$ cat src/rtl/seg7_pkg.sv
// Segment encodings shared by the seven-segment scanner and its hex decoder.
// Patterns are active-low and packed {g,f,e,d,c,b,a}.
package seg7_pkg;

  localparam int unsigned SEG_A = 0;
  localparam int unsigned SEG_B = 1;
  localparam int unsigned SEG_C = 2;
  localparam int unsigned SEG_D = 3;
  localparam int unsigned SEG_E = 4;
  localparam int unsigned SEG_F = 5;
  localparam int unsigned SEG_G = 6;

  localparam logic [6:0] SEG_BLANK = 7'b1111111;

  localparam logic [6:0] SEG_HEX_0 = 7'b1000000;
  localparam logic [6:0] SEG_HEX_1 = 7'b1111001;
  localparam logic [6:0] SEG_HEX_2 = 7'b0100100;
  localparam logic [6:0] SEG_HEX_3 = 7'b0110000;
  localparam logic [6:0] SEG_HEX_4 = 7'b0011001;
  localparam logic [6:0] SEG_HEX_5 = 7'b0010010;
  localparam logic [6:0] SEG_HEX_6 = 7'b0000010;
  localparam logic [6:0] SEG_HEX_7 = 7'b1111000;
  localparam logic [6:0] SEG_HEX_8 = 7'b0000000;
  localparam logic [6:0] SEG_HEX_9 = 7'b0010000;
  localparam logic [6:0] SEG_HEX_A = 7'b0001000;
  localparam logic [6:0] SEG_HEX_B = 7'b0000011;
  localparam logic [6:0] SEG_HEX_C = 7'b1000110;
  localparam logic [6:0] SEG_HEX_D = 7'b0100001;
  localparam logic [6:0] SEG_HEX_E = 7'b0000110;
  localparam logic [6:0] SEG_HEX_F = 7'b0001110;

endpackage

$ cat src/rtl/seven_seg_scanner_if.sv
// Host-side load bus of the seven-segment scanner: display data plus capture strobe.
interface seven_seg_scanner_if #(
  parameter int NUM_DIGITS = 4
);
  logic [4*NUM_DIGITS-1:0] value;
  logic [NUM_DIGITS-1:0]   dp_in;
  logic [NUM_DIGITS-1:0]   digit_en;
  logic                    lz_blank;
  logic                    load;

  modport master (output value, dp_in, digit_en, lz_blank, load);
  modport slave  (input  value, dp_in, digit_en, lz_blank, load);
endinterface

$ cat src/rtl/seg7_hex_lut.sv
// Combinational hex nibble to active-low seven-segment pattern decoder.
module seg7_hex_lut
  import seg7_pkg::*;
(
  input  logic [3:0] nibble,
  output logic [6:0] seg
);

  always_comb begin
    seg = SEG_BLANK;
    case (nibble)
      4'h0: seg = SEG_HEX_0;
      4'h1: seg = SEG_HEX_1;
      4'h2: seg = SEG_HEX_2;
      4'h3: seg = SEG_HEX_3;
      4'h4: seg = SEG_HEX_4;
      4'h5: seg = SEG_HEX_5;
      4'h6: seg = SEG_HEX_6;
      4'h7: seg = SEG_HEX_7;
      4'h8: seg = SEG_HEX_8;
      4'h9: seg = SEG_HEX_9;
      4'hA: seg = SEG_HEX_A;
      4'hB: seg = SEG_HEX_B;
      4'hC: seg = SEG_HEX_C;
      4'hD: seg = SEG_HEX_D;
      4'hE: seg = SEG_HEX_E;
      4'hF: seg = SEG_HEX_F;
      default: seg = SEG_BLANK;
    endcase
  end

endmodule

$ cat src/rtl/seven_seg_scanner.sv
// Time-multiplexed common-anode seven-segment driver scanning a shadowed hex value,
// one digit per SCAN_DIV-cycle slot, with per-digit dp/enable and leading-zero blanking.
module seven_seg_scanner
  import seg7_pkg::*;
#(
  parameter int NUM_DIGITS = 4,
  parameter int SCAN_DIV   = 50000,
  parameter int ACTIVE_LOW = 1
) (
  input  logic                  clk,
  input  logic                  rst,
  seven_seg_scanner_if.slave    host,
  output logic [6:0]            seg,
  output logic                  dp,
  output logic [NUM_DIGITS-1:0] an
);

  localparam int PW = $clog2(SCAN_DIV);
  localparam int IW = (NUM_DIGITS > 1) ? $clog2(NUM_DIGITS) : 1;
  localparam logic [PW-1:0] CNT_LAST = PW'(SCAN_DIV - 1);
  localparam logic [IW-1:0] IDX_LAST = IW'(NUM_DIGITS - 1);
  localparam bit POL_LOW = (ACTIVE_LOW != 0);
  localparam logic [6:0]            SEG_OFF = POL_LOW ? SEG_BLANK : ~SEG_BLANK;
  localparam logic                  DP_OFF  = POL_LOW;
  localparam logic [NUM_DIGITS-1:0] AN_OFF  = {NUM_DIGITS{POL_LOW}};

  logic [PW-1:0]           cnt;
  logic                    tick;
  logic [IW-1:0]           idx, idx_next;
  logic [4*NUM_DIGITS-1:0] sh_value;
  logic [NUM_DIGITS-1:0]   sh_dp, sh_en;

  logic [3:0]            nib;
  logic                  dp_sel, en_sel, upper_zero, blank, show;
  logic [NUM_DIGITS-1:0] an_sel;
  logic [6:0]            lut_seg, seg_al, seg_d;
  logic                  dp_al, dp_d;
  logic [NUM_DIGITS-1:0] an_al, an_d;

  assign tick     = (cnt == CNT_LAST);
  assign idx_next = (idx == IDX_LAST) ? '0 : idx + 1'b1;

  always_ff @(posedge clk or posedge rst) begin
    if (rst) begin
      cnt <= '0;
      idx <= IDX_LAST;
    end else begin
      cnt <= tick ? '0 : cnt + 1'b1;
      if (tick) idx <= idx_next;
    end
  end

  always_ff @(posedge clk or posedge rst) begin
    if (rst) begin
      sh_value <= '0;
      sh_dp    <= '0;
      sh_en    <= '0;
    end else if (host.load) begin
      sh_value <= host.value;
      sh_dp    <= host.dp_in;
      sh_en    <= host.digit_en;
    end
  end

  // Select by compare rather than variable part-select so a 1-digit build stays width-clean.
  always_comb begin
    nib        = '0;
    dp_sel     = 1'b0;
    en_sel     = 1'b0;
    an_sel     = '0;
    upper_zero = 1'b1;
    for (int unsigned k = 0; k < NUM_DIGITS; k++) begin
      if (idx_next == IW'(k)) begin
        nib       = sh_value[4*k +: 4];
        dp_sel    = sh_dp[k];
        en_sel    = sh_en[k];
        an_sel[k] = 1'b1;
      end
      if ((IW'(k) >= idx_next) && (sh_value[4*k +: 4] != 4'h0)) upper_zero = 1'b0;
    end
  end

  seg7_hex_lut u_lut (
    .nibble (nib),
    .seg    (lut_seg)
  );

  assign blank  = host.lz_blank && (idx_next != '0) && upper_zero && !dp_sel;
  assign show   = en_sel && !blank;
  assign seg_al = show ? lut_seg : SEG_BLANK;
  assign dp_al  = show ? ~dp_sel : 1'b1;
  assign an_al  = show ? ~an_sel : '1;

  assign seg_d = POL_LOW ? seg_al : ~seg_al;
  assign dp_d  = POL_LOW ? dp_al  : ~dp_al;
  assign an_d  = POL_LOW ? an_al  : ~an_al;

  always_ff @(posedge clk or posedge rst) begin
    if (rst) begin
      seg <= SEG_OFF;
      dp  <= DP_OFF;
      an  <= AN_OFF;
    end else if (tick) begin
      seg <= seg_d;
      dp  <= dp_d;
      an  <= an_d;
    end
  end

endmodule

$ cat src/flat_wrapper.sv
// flat-port wrapper written by rule: the top's interface ports become plain ports
module seven_seg_scanner_flat import seg7_pkg::*;
#(
  parameter int NUM_DIGITS = 4,
  parameter int SCAN_DIV   = 50000,
  parameter int ACTIVE_LOW = 1
)
  (clk, rst, seg, dp, an, host_value, host_dp_in, host_digit_en, host_lz_blank, host_load);
  seven_seg_scanner_if #(.NUM_DIGITS(NUM_DIGITS)) host_i ();
  input  logic clk;
  input  logic rst;
  output logic [6:0] seg;
  output logic dp;
  output logic [NUM_DIGITS-1:0] an;
  input wire logic [$bits(host_i.value)-1:0] host_value;
  input wire logic [$bits(host_i.dp_in)-1:0] host_dp_in;
  input wire logic [$bits(host_i.digit_en)-1:0] host_digit_en;
  input wire logic [$bits(host_i.lz_blank)-1:0] host_lz_blank;
  input wire logic [$bits(host_i.load)-1:0] host_load;
  assign host_i.value = host_value;
  assign host_i.dp_in = host_dp_in;
  assign host_i.digit_en = host_digit_en;
  assign host_i.lz_blank = host_lz_blank;
  assign host_i.load = host_load;
  seven_seg_scanner #(.NUM_DIGITS(NUM_DIGITS), .SCAN_DIV(SCAN_DIV), .ACTIVE_LOW(ACTIVE_LOW)) u_core (.clk(clk), .rst(rst), .host(host_i), .seg(seg), .dp(dp), .an(an));
endmodule
$ cat config.mk
export PLATFORM = asap7
export DESIGN_NAME = seven_seg_scanner_flat
export DESIGN_NICKNAME = d
export VERILOG_FILES = /design/src/rtl/seg7_pkg.sv /design/src/rtl/seven_seg_scanner_if.sv /design/src/rtl/seg7_hex_lut.sv /design/src/rtl/seven_seg_scanner.sv /design/src/flat_wrapper.sv
export SDC_FILE = /design/constraint.sdc
export NUM_CORES = 1
export LEC_CHECK = 0
export ABC_AREA = 1
export BUFFER_PORTS_ARGS = -buffer_cell BUFx2_ASAP7_75t_R
export CAP_MARGIN = 20
export CORE_ASPECT_RATIO = 2
export CORE_MARGIN = 1.2
export CORE_UTILIZATION = 59
export CORNER = WC
export DETAILED_ROUTE_END_ITERATION = 10
export PLACE_DENSITY = 0.82
export SETUP_SLACK_MARGIN = 2.0
export SYNTH_ARGS = -nofsm -noshare
export SYNTH_HDL_FRONTEND = slang
export SYNTH_SLANG_ARGS = --single-unit
$ cat constraint.sdc
# times in ps, capacitances in fF
create_clock -name clk -period 577 [get_ports clk]
set_clock_uncertainty 5 [all_clocks]
set_input_delay 144.25 -clock clk [delete_from_list [all_inputs] [get_ports clk]]
set_output_delay 144.25 -clock clk [all_outputs]
set_load 1 [all_outputs]
# Word-level counts from Yosys, hierarchy flattened
# Memories as Yosys holds them, arrays and structs flattened.
# Cells that the tools add are included.
# word_totals
mem_bits_ro,112
register_bits,54
in_bits,28
output_inout_bits,12
memories,1
elab_cells,61
# mem_list
memory,depth,word_bits,read_ports,rd_clocked_by_memory_dff,write_ports,line_no,source
(no name shown),16,7,1,0,0,seg7_hex_lut.sv:11,case (nibble)
# classes
n_mux,25
n_bitwise,2
n_eq_ne,5
add_sub_neg,2
order_cmp,3
reduce_logical,15
# op_table
op,count
$mux 4,5
$mux 1,17
$add 16x1->16 const B,1
$eq 16x16->1 const B,1
$mux 16,1
$reduce_bool 4->1,4
$logic_and 1x1->1,7
$mux 7,1
$eq 2x2->1 const B,3
$ge 1x2->1 const A,2
$not 4->4,1
$add 2x1->2 const B,1
$eq 2x1->1 const B,1
$ge 2x2->1 const A,1
$logic_not 1->1,2
$logic_not 2->1,1
$mux 2,1
$reduce_bool 2->1,1
$not 1->1,1

# Logic depth before layout (Yosys ltp)
# Gate-level depths: netlist of run 1.
# logic_depth
ltp_word,13
depth_mapped,10

# Hierarchy
# From an unflattened synthesis of run 1, not the netlist that was laid out.
# hier_totals
hier_cells,316
hier_area_um2,46.029
# modules_own_cells
mod,area_each_um2,cells_per_inst,n_inst,seq_area_each_um2
seven_seg_scanner,42.005,281,1,20.470
seg7_hex_lut,4.024,35,1,0.000

# Worst setup path before layout of run 1
# No wires, ideal clock.
# synth_timing
path_type,register to register
start,reg u_core.idx[0]
end,reg u_core.seg[5]
path_buffers,1
t_arrival_ps,385.4
path_stages_with_launch,11
path_slack_ps,149.5
period_less_slack_ps,427.5
t_required_ps,534.9
path_cell_list,DFFASRHQNx1 > BUFx12f > NOR2x2 > INVx4 > OAI22x1 > NOR2x2 > NAND2x2 > INVx2 > NOR2x1 > OAI21x1 > AOI21x1
# synth_via
elab_chain_len,13
elab_cells_between_ends,38
classes_between,add/sub: 1; order compare: 3; eq/ne: 4; mux: 18; reduce/logical: 11; memory: 1
# synth_rtl
element,line_no,source
"start, declared",seven_seg_scanner.sv:29,"logic [IW-1:0] idx, idx_next;"
"start signal, assigned",seven_seg_scanner.sv:49,if (tick) idx <= idx_next;
$add 2x1->2 or $eq 2x2->1 (tied branches),seven_seg_scanner.sv:41,assign idx_next = (idx == IDX_LAST) ? '0 : idx + 1'b1;
$mux 2 (*),seven_seg_scanner.sv:41,
"parallel branches: the longest is 10 deep, another holds $mem_v2 16x7",--,
$mux 7 (*),seven_seg_scanner.sv:90,assign seg_al = show ? lut_seg : SEG_BLANK;
"end signal, assigned",seven_seg_scanner.sv:104,seg <= seg_d;
"end, declared",seven_seg_scanner.sv:13,"output logic [6:0] seg,"
# Mark *: on every way between the ends.
# A chain may end at the register's enable or synchronous reset.

# Final worst setup path of run 1
# layout_timing
start,reg u_core.idx[1]
end,reg u_core.an[3]
# layout_via
elab_chain_len,13
elab_cells_between_ends,35
classes_between,add/sub: 1; order compare: 3; eq/ne: 4; mux: 15; bitwise: 1; reduce/logical: 11
# layout_rtl
element,line_no,source
$add 2x1->2 or $eq 2x2->1 (tied branches),seven_seg_scanner.sv:41,
$mux 2 (*),seven_seg_scanner.sv:41,
$ge 1x2->1,seven_seg_scanner.sv:79,if ((IW'(k) >= idx_next) && (sh_value[4*k +: 4] != 4'h0)) upper_zero = 1'b0;
$logic_and 1x1->1,seven_seg_scanner.sv:79,
$mux 1 (4 in a row),seven_seg_scanner.sv:79,
$logic_and 1x1->1 (2 in a row),seven_seg_scanner.sv:88,assign blank = host.lz_blank && (idx_next != '0) && upper_zero && !dp_sel;
$logic_not 1->1,seven_seg_scanner.sv:89,assign show = en_sel && !blank;
$logic_and 1x1->1,seven_seg_scanner.sv:89,
$mux 4 (*),seven_seg_scanner.sv:92,assign an_al = show ? ~an_sel : '1;
"end signal, assigned",seven_seg_scanner.sv:106,an <= an_d;
"end, declared",seven_seg_scanner.sv:15,output logic [NUM_DIGITS-1:0] an
# Mark *: on every way between the ends. The rest lies on a longest branch, timed or not.

==> results of run 1 <==
==> path summary, 6_finish.rpt <==
kind	slack, ps	cells after the start	to	startpoint
max	77	8	u_core.an[3]	u_core.idx[1]
min	77	2	u_core.sh_value[11]	host_value[11]
max reg2reg	77	8	u_core.an[3]	u_core.idx[1]
min reg2reg	79	1	u_core.an[2]	u_core.an[2]
max in group asynchronous	312	3	u_core.sh_value[7]	rst
min in group asynchronous	89	2	u_core.cnt[12]	rst
==> metrics by stage <==
stage | utilization | std cells | hold WS (ps)
CTS | 0.722 | 507 | 74.1
detailed placement | 0.711 | 499 | 79.6
finish | 0.722 | 507 | 76.7
floorplan | - | 374 | 74.3
global placement | 0.711 | 499 | 77.0
global route | 0.722 | 507 | 70.9
==> kinds of logic after synthesis <==
family | synth area share
flops | 0.445
compound gates | 0.213
xor+xnor | 0.0348
other cells | 0.000950
buf+inv | 0.0687
simple gates | 0.238
==> area by class of cell <==
class / instances / area [um^2]
multi-input cells: 212 / 22.4
repair buffers: 43 / 3.15
well taps: 90 / 2.62
clock inverters: 2 / 0.146
inverters: 46 / 2.23
tie cells: 54 / 2.36
flip-flops and latches: 54 / 20.5
clock buffers: 6 / 0.685
fillers: 408 / 20.8
==> power by group through the flow <==
stage | sequential, W | combinational (W) | clock, W
2_1_floorplan | 0.0000726 | 0.0000245 | 0
3_3_place_gp | 0.0000733 | 0.0000287 | 0
3_5_place_dp | 0.0000733 | 0.0000290 | 0
4_1_cts | 0.0000713 | 0.0000291 | 0.0000450
5_1_grt | 0.0000716 | 0.0000308 | 0.0000469
6_report | 0.0000713 | 0.0000291 | 0.0000438
==> state kept, by name, indices dropped and copies added (netlist names) <==
| name | count |
|---|---|
| u_core.seg | 7 |
| u_core.idx | 2 |
| u_core.an | 4 |
| u_core.sh_en | 4 |
| u_core.cnt | 16 |
| u_core.sh_value | 16 |
| u_core.dp | 1 |
| u_core.sh_dp | 4 |
==> layout by cell type (no fill, tap or decap), drive strengths merged, types with 2 or more instances in the layout <==
cell type	netlist	routed
NOR2	51	51
NAND3	2	2
AOI22	8	8
OA21	5	5
OAI22	10	10
OAI21	14	14
AOI21	19	19
AO21	30	30
AND3	11	11
TIEHI	1	54
AND4	3	3
AND2	14	14
NAND2	31	31
BUF	8	49
INV	46	48
DFFASRHQN	54	54
XOR2	10	10
==> metal layers <==
layer	vias to the layer above	GRT usage	wire length, um
M5	0	0.0301	30
M7	-	0	0
M2	1597	0.130	229
M4	22	0.0214	41
M3	112	0.187	458
M6	0	0	0
M1	1170	-	-
==> synth_stat cells <==
library cell / count
AND3x1: 11
AND2x2: 14
OA21x2: 5
OR3x1: 1
NAND3x1: 2
AND4x1: 3
BUFx2: 6
NAND2x1: 25
AOI211x1: 1
INVx1: 39
INVx3: 2
DFFASRHQNx1: 54
XOR2x2: 10
AOI21x1: 19
NOR2x2: 5
INVx2: 3
AOI22x1: 8
OAI22x1: 10
BUFx12f: 2
OR2x2: 1
OAI21x1: 14
NOR2x1: 46
INVx4: 2
NOR3x1: 1
NAND2x2: 6
AO21x1: 30
TIEHIx1: 1
==> results.cfg, run 1 <==
[outcome]
status = finished, final reports clean

[pwr]
p_seq_frac = 0.494
swShare = 0.332
clockPowerShare = 0.304
p_int_w = 0.0000958
power.density_mw_per_mm2 = 2670
p_leak_nw = 512
ir_drop_mv = 1.27
totalPowerFinal_w = 0.000144
p_sw_w = 0.0000479
combPwrFrac = 0.202

[synth]
synth_top_area_frac = 0.445
synth-warning-count = 1
ys_types = 27
syn_avg_cell_area_um2 = 0.143
yosysTopAreaCell = DFFASRHQNx1
synth_area_leaders = DFFASRHQNx1 44%, NOR2x1 8.7%, AO21x1 5.7%
ys_seq_area_frac = 0.445
ys_ff_latch = 54
syn_area_um2 = 46.0
syn_inst = 321

[cts]
cts_resized = 0
cts_buffer_depth = 2
h-tree-depth = 2
post-cts-setup-buffers = 0
clkSlewWorstSetupHoldPaths_ps = 41
cts_buffers = 5
root_buffer = BUFx4
clk_latency_ps = 86
cts_tree = done
cts_hold_buf = 0
cts_sinks = 54

[layout]
diodes = 0
layout.nets = 444
design_area_um2 = 54.0
area_growth_syn_to_layout_pct = 17.4
layout-drive-gt1-share = 0.240

[critical_path]
end_kind = flip-flop
cp.arrival_ps = 547
critical_path_class = flip-flop to flip-flop
cp_slowest_cell = DFFASRHQNx1
cp-start-kind = flip-flop
max_stage_delay_ps = 155
worstPathMaxFanout = 8
crit_chain = INVx3, NAND2x1, OAI22x1, NOR2x1, NOR2x1, NAND2x1, INVx2, AOI22x1
cp.required_ps = 624
crit_buf_inv = 2
cp_top_family = simple AND/OR/NAND/NOR gates

[global_routing]
grt_pass1_wl_um = 1300
grt_max_degree = 42
grt_usage = 0.0769
grt_overflow_total = 0
first_global_vias = 2853

[route]
drt_iter0_drc = 48
ant_nets = 0
wl_per_cell_um = 1.50
routed-via-count = 2901
firstDrtPassIters = 2
routed_wirelength_um = 760
via_per_inst = 5.72
drc_errors = 0

[sta]
post-route-period-util = 0.867
drv_slew = 0
rsz0062_at_grt = false
setup_tns_ps = 0
setup_ws_ps = 76.6
relSlewSlack = 0.350
finalHoldViolations = 0
max_freq_mhz = 2000
fin_crit_ps = 500
setup_viol = 0
worst_pin_slew_ps = 208

[placed_design]
place_area_um2 = 53.2
io_buffers = 39
dp_slack_ps = 82.6
dp_hpwl_um = 640
gp_congestion = 0.511

[hold_path]
hp-class = input pin to flip-flop

[die]
initial_core_util = 0.615
die-area_um2 = 129
die_width_um = 8.65
die_y_um = 14.9
pin_count = 40
std_cell_rows = 45
core_um2 = 74.8

[flow_run]
cap_violations = 0
(Power assumes the default switching activity.)
==> inputs of run 2 (changes only) <==
--- a/config.mk
+++ b/config.mk
@@ -17,4 +17,6 @@
 export SETUP_SLACK_MARGIN = 2.0
 export SYNTH_ARGS = -nofsm -noshare
 export SYNTH_HDL_FRONTEND = slang
+export SYNTH_HIERARCHICAL = 1
+export SYNTH_MINIMUM_KEEP_SIZE = 0
 export SYNTH_SLANG_ARGS = --single-unit
==> results.cfg, run 2 <==
[hold_path]
hp-class = input pin to flip-flop
worstHoldEndpoint = u_core/sh_dp[3]
holdCritStartpoint = host_dp_in[3]
holdPathStages = 2

[route]
firstDrtPassIters = 3
drt_iter0_drc = 42
routed_wirelength_um = 733
drc_errors = 0
wl_per_cell_um = 1.48
m4WireLength_um = 44
routed-via-count = 2817
ant_nets = 0
routed-wl-m3_um = 443
wl_m2_um = 219
via_per_inst = 5.68

[die]
die-area_um2 = 129
std_cell_rows = 45
die_width_um = 8.65
initial_core_util = 0.615
die_y_um = 14.9
core_um2 = 74.8
pin_count = 40

[critical_path]
max_stage_delay_ps = 123
r2r_end = u_core/seg[3]
cp_top_family = compound AO/OA/AOI/OAI gates
cp_slowest_cell = DFFASRHQNx1
crit_chain = INVx2, NOR2x1, INVx2, OAI22x1, AO221x1, NAND2x2, NOR2x1, AOI21x1, NAND2x1, NOR2x1, AOI21x1
crit_buf_inv = 2
worstPathMaxFanout = 8
cp.required_ps = 626
reg2reg_slack_ps = 30
reg2regPathDepth = 11
critical_path_class = flip-flop to flip-flop
critPathMostFrequentCell = NOR2x1
cp-start-kind = flip-flop
r2r_start = u_core/idx[1]
end_kind = flip-flop
cp.arrival_ps = 595

[sta]
fin_crit_ps = 547
finalHoldViolations = 0
rsz0062_at_grt = false
fin_hold_ws_ps = 74.7
post-route-period-util = 0.947
drv_slew = 0
worst_pin_slew_ps = 216
max_freq_mhz = 1830
relSlewSlack = 0.326
setup_tns_ps = 0
setup_viol = 0

[synth]
syn_avg_cell_area_um2 = 0.146
async_flop_share = 1.00
netlist_top_cells_count = 64 x NOR2x1, 54 x DFFASRHQNx1, 34 x INVx1
synthFlopType = DFFASRHQNx1
ys_ff_latch = 54
yosysMostFrequentCell = NOR2x1
ys_seq_area_frac = 0.445
synth_top_area_frac = 0.445
syn_area_um2 = 46.0
yosysTopAreaCell = DFFASRHQNx1
syn_inst = 316
synth_area_leaders = DFFASRHQNx1 44%, NOR2x1 12%, AO21x1 5.3%
ys_types = 37
synth-warning-count = 34

[layout]
regArea_um2 = 20.5
area_growth_syn_to_layout_pct = 15.3
multi_input_area_um2 = 21.6
layout-drive-gt1-share = 0.224
reg_top3 = u_core/cnt: 16 flops, u_core/sh_value: 16 flops, u_core/seg: 7 flops
diodes = 0
final_common_cell = NOR2x1
nFillCells = 413
layout.nets = 433
most-common-layout-cells = 64 x NOR2x1, 54 x DFFASRHQNx1, 54 x TIEHIx1

[pwr]
ir_drop_mv = 1.12
power.density_mw_per_mm2 = 2610
totalPowerFinal_w = 0.000139
p_leak_nw = 510

[cts]
post-cts-setup-buffers = 0
cts_buffer_depth = 2
root_buffer = BUFx4
cts_hold_buf = 0
clk_latency_ps = 85
h-tree-depth = 2
cts_tree = done
clkSlewWorstSetupHoldPaths_ps = 45
cts_sinks = 54
cts_buffers = 5
cts_resized = 0

[global_routing]
grt_usage = 0.0730
first_global_vias = 2858
grt_pass1_wl_um = 1250
grt_max_degree = 44
grt_overflow_total = 0

[outcome]
status = finished, final reports clean

[placed_design]
io_buffers = 39
dp_hpwl_um = 596
gp_congestion = 0.501

[flow_run]
cap_violations = 0
run 2: cell count changes after synthesis, sizes merged, moves of 4 or more:
cell   change
AND2       -8
AO221      +4
AOI21      -6
AOI22      -8
BUF        +5
NOR2      +16
NOR3       +5
OAI22      -5
run 2: cells by family (layout without fill, tap and decap cells):
family	count (synthesis)	count (layout)	synth area share
AO/OA/AOI/OAI	69	69	0.164
XOR/XNOR	10	10	0.0348
buffers and inverters	56	93	0.0852
flip-flops	54	54	0.445
other	1	54	0.000950
AND/OR/NAND/NOR	126	126	0.271
run 2: through the flow:
step / std cells / area, um^2 / util / worst slack [ps]
2_1_floorplan: 369 / 48.3 / - / 60.2
3_3_place_gp: 488 / 52.3 / 0.700 / 51.0
3_5_place_dp: 488 / 52.3 / 0.700 / 36.5
4_1_cts: 496 / 53.1 / 0.710 / 29.8
5_1_grt: 496 / 53.1 / 0.710 / 6.37
6_report: 496 / 53.1 / 0.710 / 30.5
run 2: layout make-up:
class | count | area share
Timing Repair Buffer | 42 | 0.0585
Tie cell | 54 | 0.0445
Tap cell | 90 | 0.0494
Inverter | 43 | 0.0412
Multi-Input combinational cell | 205 | 0.407
Clock inverter | 2 | 0.00302
Sequential cell | 54 | 0.386
Clock buffer | 6 | 0.0110
run 2: worst max path at each step:
stage	end	cells past startpoint	startpoint
floorplan	u_core/an[0]	1	rst
global placement	u_core/seg[1]	10	u_core/idx[1]
detailed placement	u_core/seg[1]	10	u_core/idx[1]
CTS	u_core/seg[3]	11	u_core/idx[1]
global route	u_core/seg[3]	11	u_core/idx[1]
finish	u_core/seg[3]	11	u_core/idx[1]
run 2: report_power, final:
group / total, W / internal (W) / switching (W) / leakage, nW
clock network: 0.0000420 / 0.0000150 / 0.0000270 / 11.7
logic: 0.0000260 / 0.0000101 / 0.0000155 / 370
registers: 0.0000706 / 0.0000667 / 0.00000380 / 128
total: 0.000139 / 0.0000917 / 0.0000464 / 510
run 2: metal layers:
metal	part of all wire	GRT usage	vias up
M6	0	0	0
M2	0.30	0.122	1562
M1	-	-	1123
M5	0.035	0.0260	0
M7	0	0	-
M3	0.60	0.180	108
M4	0.060	0.0207	24
==> inputs of run 3 (changes only) <==
--- a/config.mk
+++ b/config.mk
@@ -5,15 +5,14 @@
 export SDC_FILE = /design/constraint.sdc
 export NUM_CORES = 1
 export LEC_CHECK = 0
-export ABC_AREA = 1
 export BUFFER_PORTS_ARGS = -buffer_cell BUFx2_ASAP7_75t_R
 export CAP_MARGIN = 20
 export CORE_ASPECT_RATIO = 2
 export CORE_MARGIN = 1.2
-export CORE_UTILIZATION = 59
+export CORE_UTILIZATION = 58
 export CORNER = WC
 export DETAILED_ROUTE_END_ITERATION = 10
-export PLACE_DENSITY = 0.82
+export PLACE_DENSITY = 0.81
 export SETUP_SLACK_MARGIN = 2.0
 export SYNTH_ARGS = -nofsm -noshare
 export SYNTH_HDL_FRONTEND = slang
==> results.cfg, run 3 <==
[critical_path]
cp.required_ps = 622
end_kind = flip-flop
crit_chain = BUFx3, NAND2x1, OA211x2, AO21x1, INVx1, AND3x1, AO21x1, AO21x1, INVx1, AOI22x1
cp-start-kind = flip-flop
cp_slowest_cell = DFFASRHQNx1
critical_path_class = flip-flop to flip-flop
worstPathMaxFanout = 25
cp.arrival_ps = 574
max_stage_delay_ps = 88
crit_buf_inv = 3
critPathMostFrequentCell = AO21x1
cp_top_family = compound AO/OA/AOI/OAI gates

[global_routing]
grtUsagem4 = 0.0258
grt_overflow_total = 0
grt_usage = 0.0713
use_m2 = 0.138
first_global_vias = 2624
grt_pass1_wl_um = 1150
grt-busiest-layer = M3
grt_use_m3 = 0.157
grt_max_degree = 37

[synth]
ys_seq_area_frac = 0.485
synth_top_area_frac = 0.485
ys_ff_latch = 54
synthFlopType = DFFASRHQNx1
yosysMostFrequentCell = DFFASRHQNx1
netlist_top_cells_count = 54 x DFFASRHQNx1, 42 x INVx1, 32 x NAND2x1
synth_area_leaders = DFFASRHQNx1 48%, NAND2x1 6.6%, OA21x2 6.3%
yosysTopAreaCell = DFFASRHQNx1
syn_area_um2 = 42.2
syn_inst = 290
async_flop_share = 1.00
ys_types = 35
syn_avg_cell_area_um2 = 0.146
synth-warning-count = 34

[cts]
root_buffer = BUFx4
cts_resized = 0
post-cts-setup-buffers = 0
cts_tree = done
h-tree-depth = 2
clk_latency_ps = 85
cts_buffers = 5
cts_sinks = 54
cts_buffer_depth = 2
cts_hold_buf = 0
clkSlewWorstSetupHoldPaths_ps = 42

[sta]
rsz0062_at_grt = false
worst_pin_slew_ps = 180
setup_tns_ps = 0
setup_viol = 0
relSlewSlack = 0.437
finalHoldViolations = 0
fin_crit_ps = 529
setup_ws_ps = 48.4
max_freq_mhz = 1890
drv_slew = 0
post-route-period-util = 0.916

[pwr]
ir_drop_mv = 0.932
power.density_mw_per_mm2 = 2750
p_leak_nw = 481
totalPowerFinal_w = 0.000138

[layout]
layout.nets = 408
reg_top3 = u_core/cnt: 16 flops, u_core/sh_value: 16 flops, u_core/seg: 7 flops
nFillCells = 374
layout-drive-gt1-share = 0.321
design_area_um2 = 50.0
area_growth_syn_to_layout_pct = 18.5
diodes = 0
most-common-layout-cells = 54 x DFFASRHQNx1, 54 x TIEHIx1, 42 x BUFx2
final_cells = 468

[route]
routed_wirelength_um = 665
firstDrtPassIters = 2
via_per_inst = 5.91
wl_per_cell_um = 1.42
drc_errors = 0
ant_nets = 0
routed-via-count = 2767
drt_iter0_drc = 64

[outcome]
status = finished, final reports clean

[die]
pin_count = 40
initial_core_util = 0.598
std_cell_rows = 44
die_width_um = 8.43
die_y_um = 14.5
die-area_um2 = 122
core_um2 = 70.6

[placed_design]
place_area_um2 = 49.4
dp_hpwl_um = 532
gp_congestion = 0.490
dp_slack_ps = 58.6
placed_cells = 461
io_buffers = 39

[flow_run]
cap_violations = 0

[hold_path]
hp-class = flip-flop to flip-flop
[run 3: cell count changes after synthesis, sizes merged, moves of 5 or more]
| cell | before | now |
|---|---|---|
| NOR2 | 67 | 5 |
| AO21 | 28 | 15 |
| OA21 | 3 | 26 |
| NOR3 | 6 | 1 |
| XNOR2 | 2 | 8 |
| OR2 | 1 | 7 |
| AOI21 | 13 | 1 |
| AOI22 | 0 | 10 |
| OA211 | 0 | 7 |
| OAI22 | 5 | 0 |
| AND4 | 2 | 10 |
| OR4 | 0 | 7 |
[run 3: metrics by stage]
stage / util / hold WS [ps]
2_1_floorplan: - / 75.4
3_3_place_gp: 0.699 / 78.5
3_5_place_dp: 0.699 / 78.9
4_1_cts: 0.709 / 78.1
5_1_grt: 0.709 / 75.9
6_report: 0.709 / 77.7
[run 3: kinds of logic (layout without fill, tap and decap cells)]
family          after synthesis  after routing  share of synthesized area
xor+xnor                     12             12                     0.0463
flops                        54             54                      0.485
simple gates                 90             90                      0.199
compound gates               74             74                      0.194
buf+inv                      58             95                     0.0715
fa+ha+maj                     1              1                    0.00311
other cells                   1             54                    0.00104
[run 3: final timing paths]
check | startpoint | end | slack [ps] | depth (start not counted)
setup / recovery | u_core/idx[0] | u_core/seg[6] | 48 | 10
hold / removal | u_core/seg[4] | u_core/seg[4] | 78 | 1
setup reg to reg | u_core/idx[0] | u_core/seg[6] | 48 | 10
hold reg to reg | u_core/seg[4] | u_core/seg[4] | 78 | 1
max in group asynchronous | rst | u_core/sh_value[10] | 323 | 3
min in group asynchronous | rst | u_core/cnt[0] | 87 | 2
[run 3: final cells by class]
type | instances | area, um^2 | area share
Clock buffer | 6 | 0.583 | 0.0117
Clock inverter | 1 | 0.0875 | 0.00175
Inverter | 45 | 2.08 | 0.0417
Multi-Input combinational cell | 177 | 18.7 | 0.373
Sequential cell | 54 | 20.5 | 0.409
Tap cell | 88 | 2.57 | 0.0513
Tie cell | 54 | 2.36 | 0.0472
Timing Repair Buffer | 43 | 3.19 | 0.0638
[run 3: worst reg2reg max path, stage by stage, from the launching register on]
cell	delay, ps
DFFASRHQNx1	88
BUFx3	66
NAND2x1	27
OA211x2	56
AO21x1	69
INVx1	40
AND3x1	52
AO21x1	29
AO21x1	28
INVx1	14
AOI22x1	20
[run 3: routing by layer]
metal	vias up	part of all wire	wire, um
M2	1535	0.34	224
M1	1086	-	-
M4	23	0.086	57
M3	123	0.55	364
M6	0	0	0
M7	-	0	0
M5	0	0.027	18
[run 3: report_power, final]
part / switching [W] / leakage (nW) / internal [W]
Sequential: 0.00000344 / 134 / 0.0000690
Clock: 0.0000254 / 10.6 / 0.0000144
Combinational: 0.0000131 / 336 / 0.0000120
Total: 0.0000419 / 481 / 0.0000953
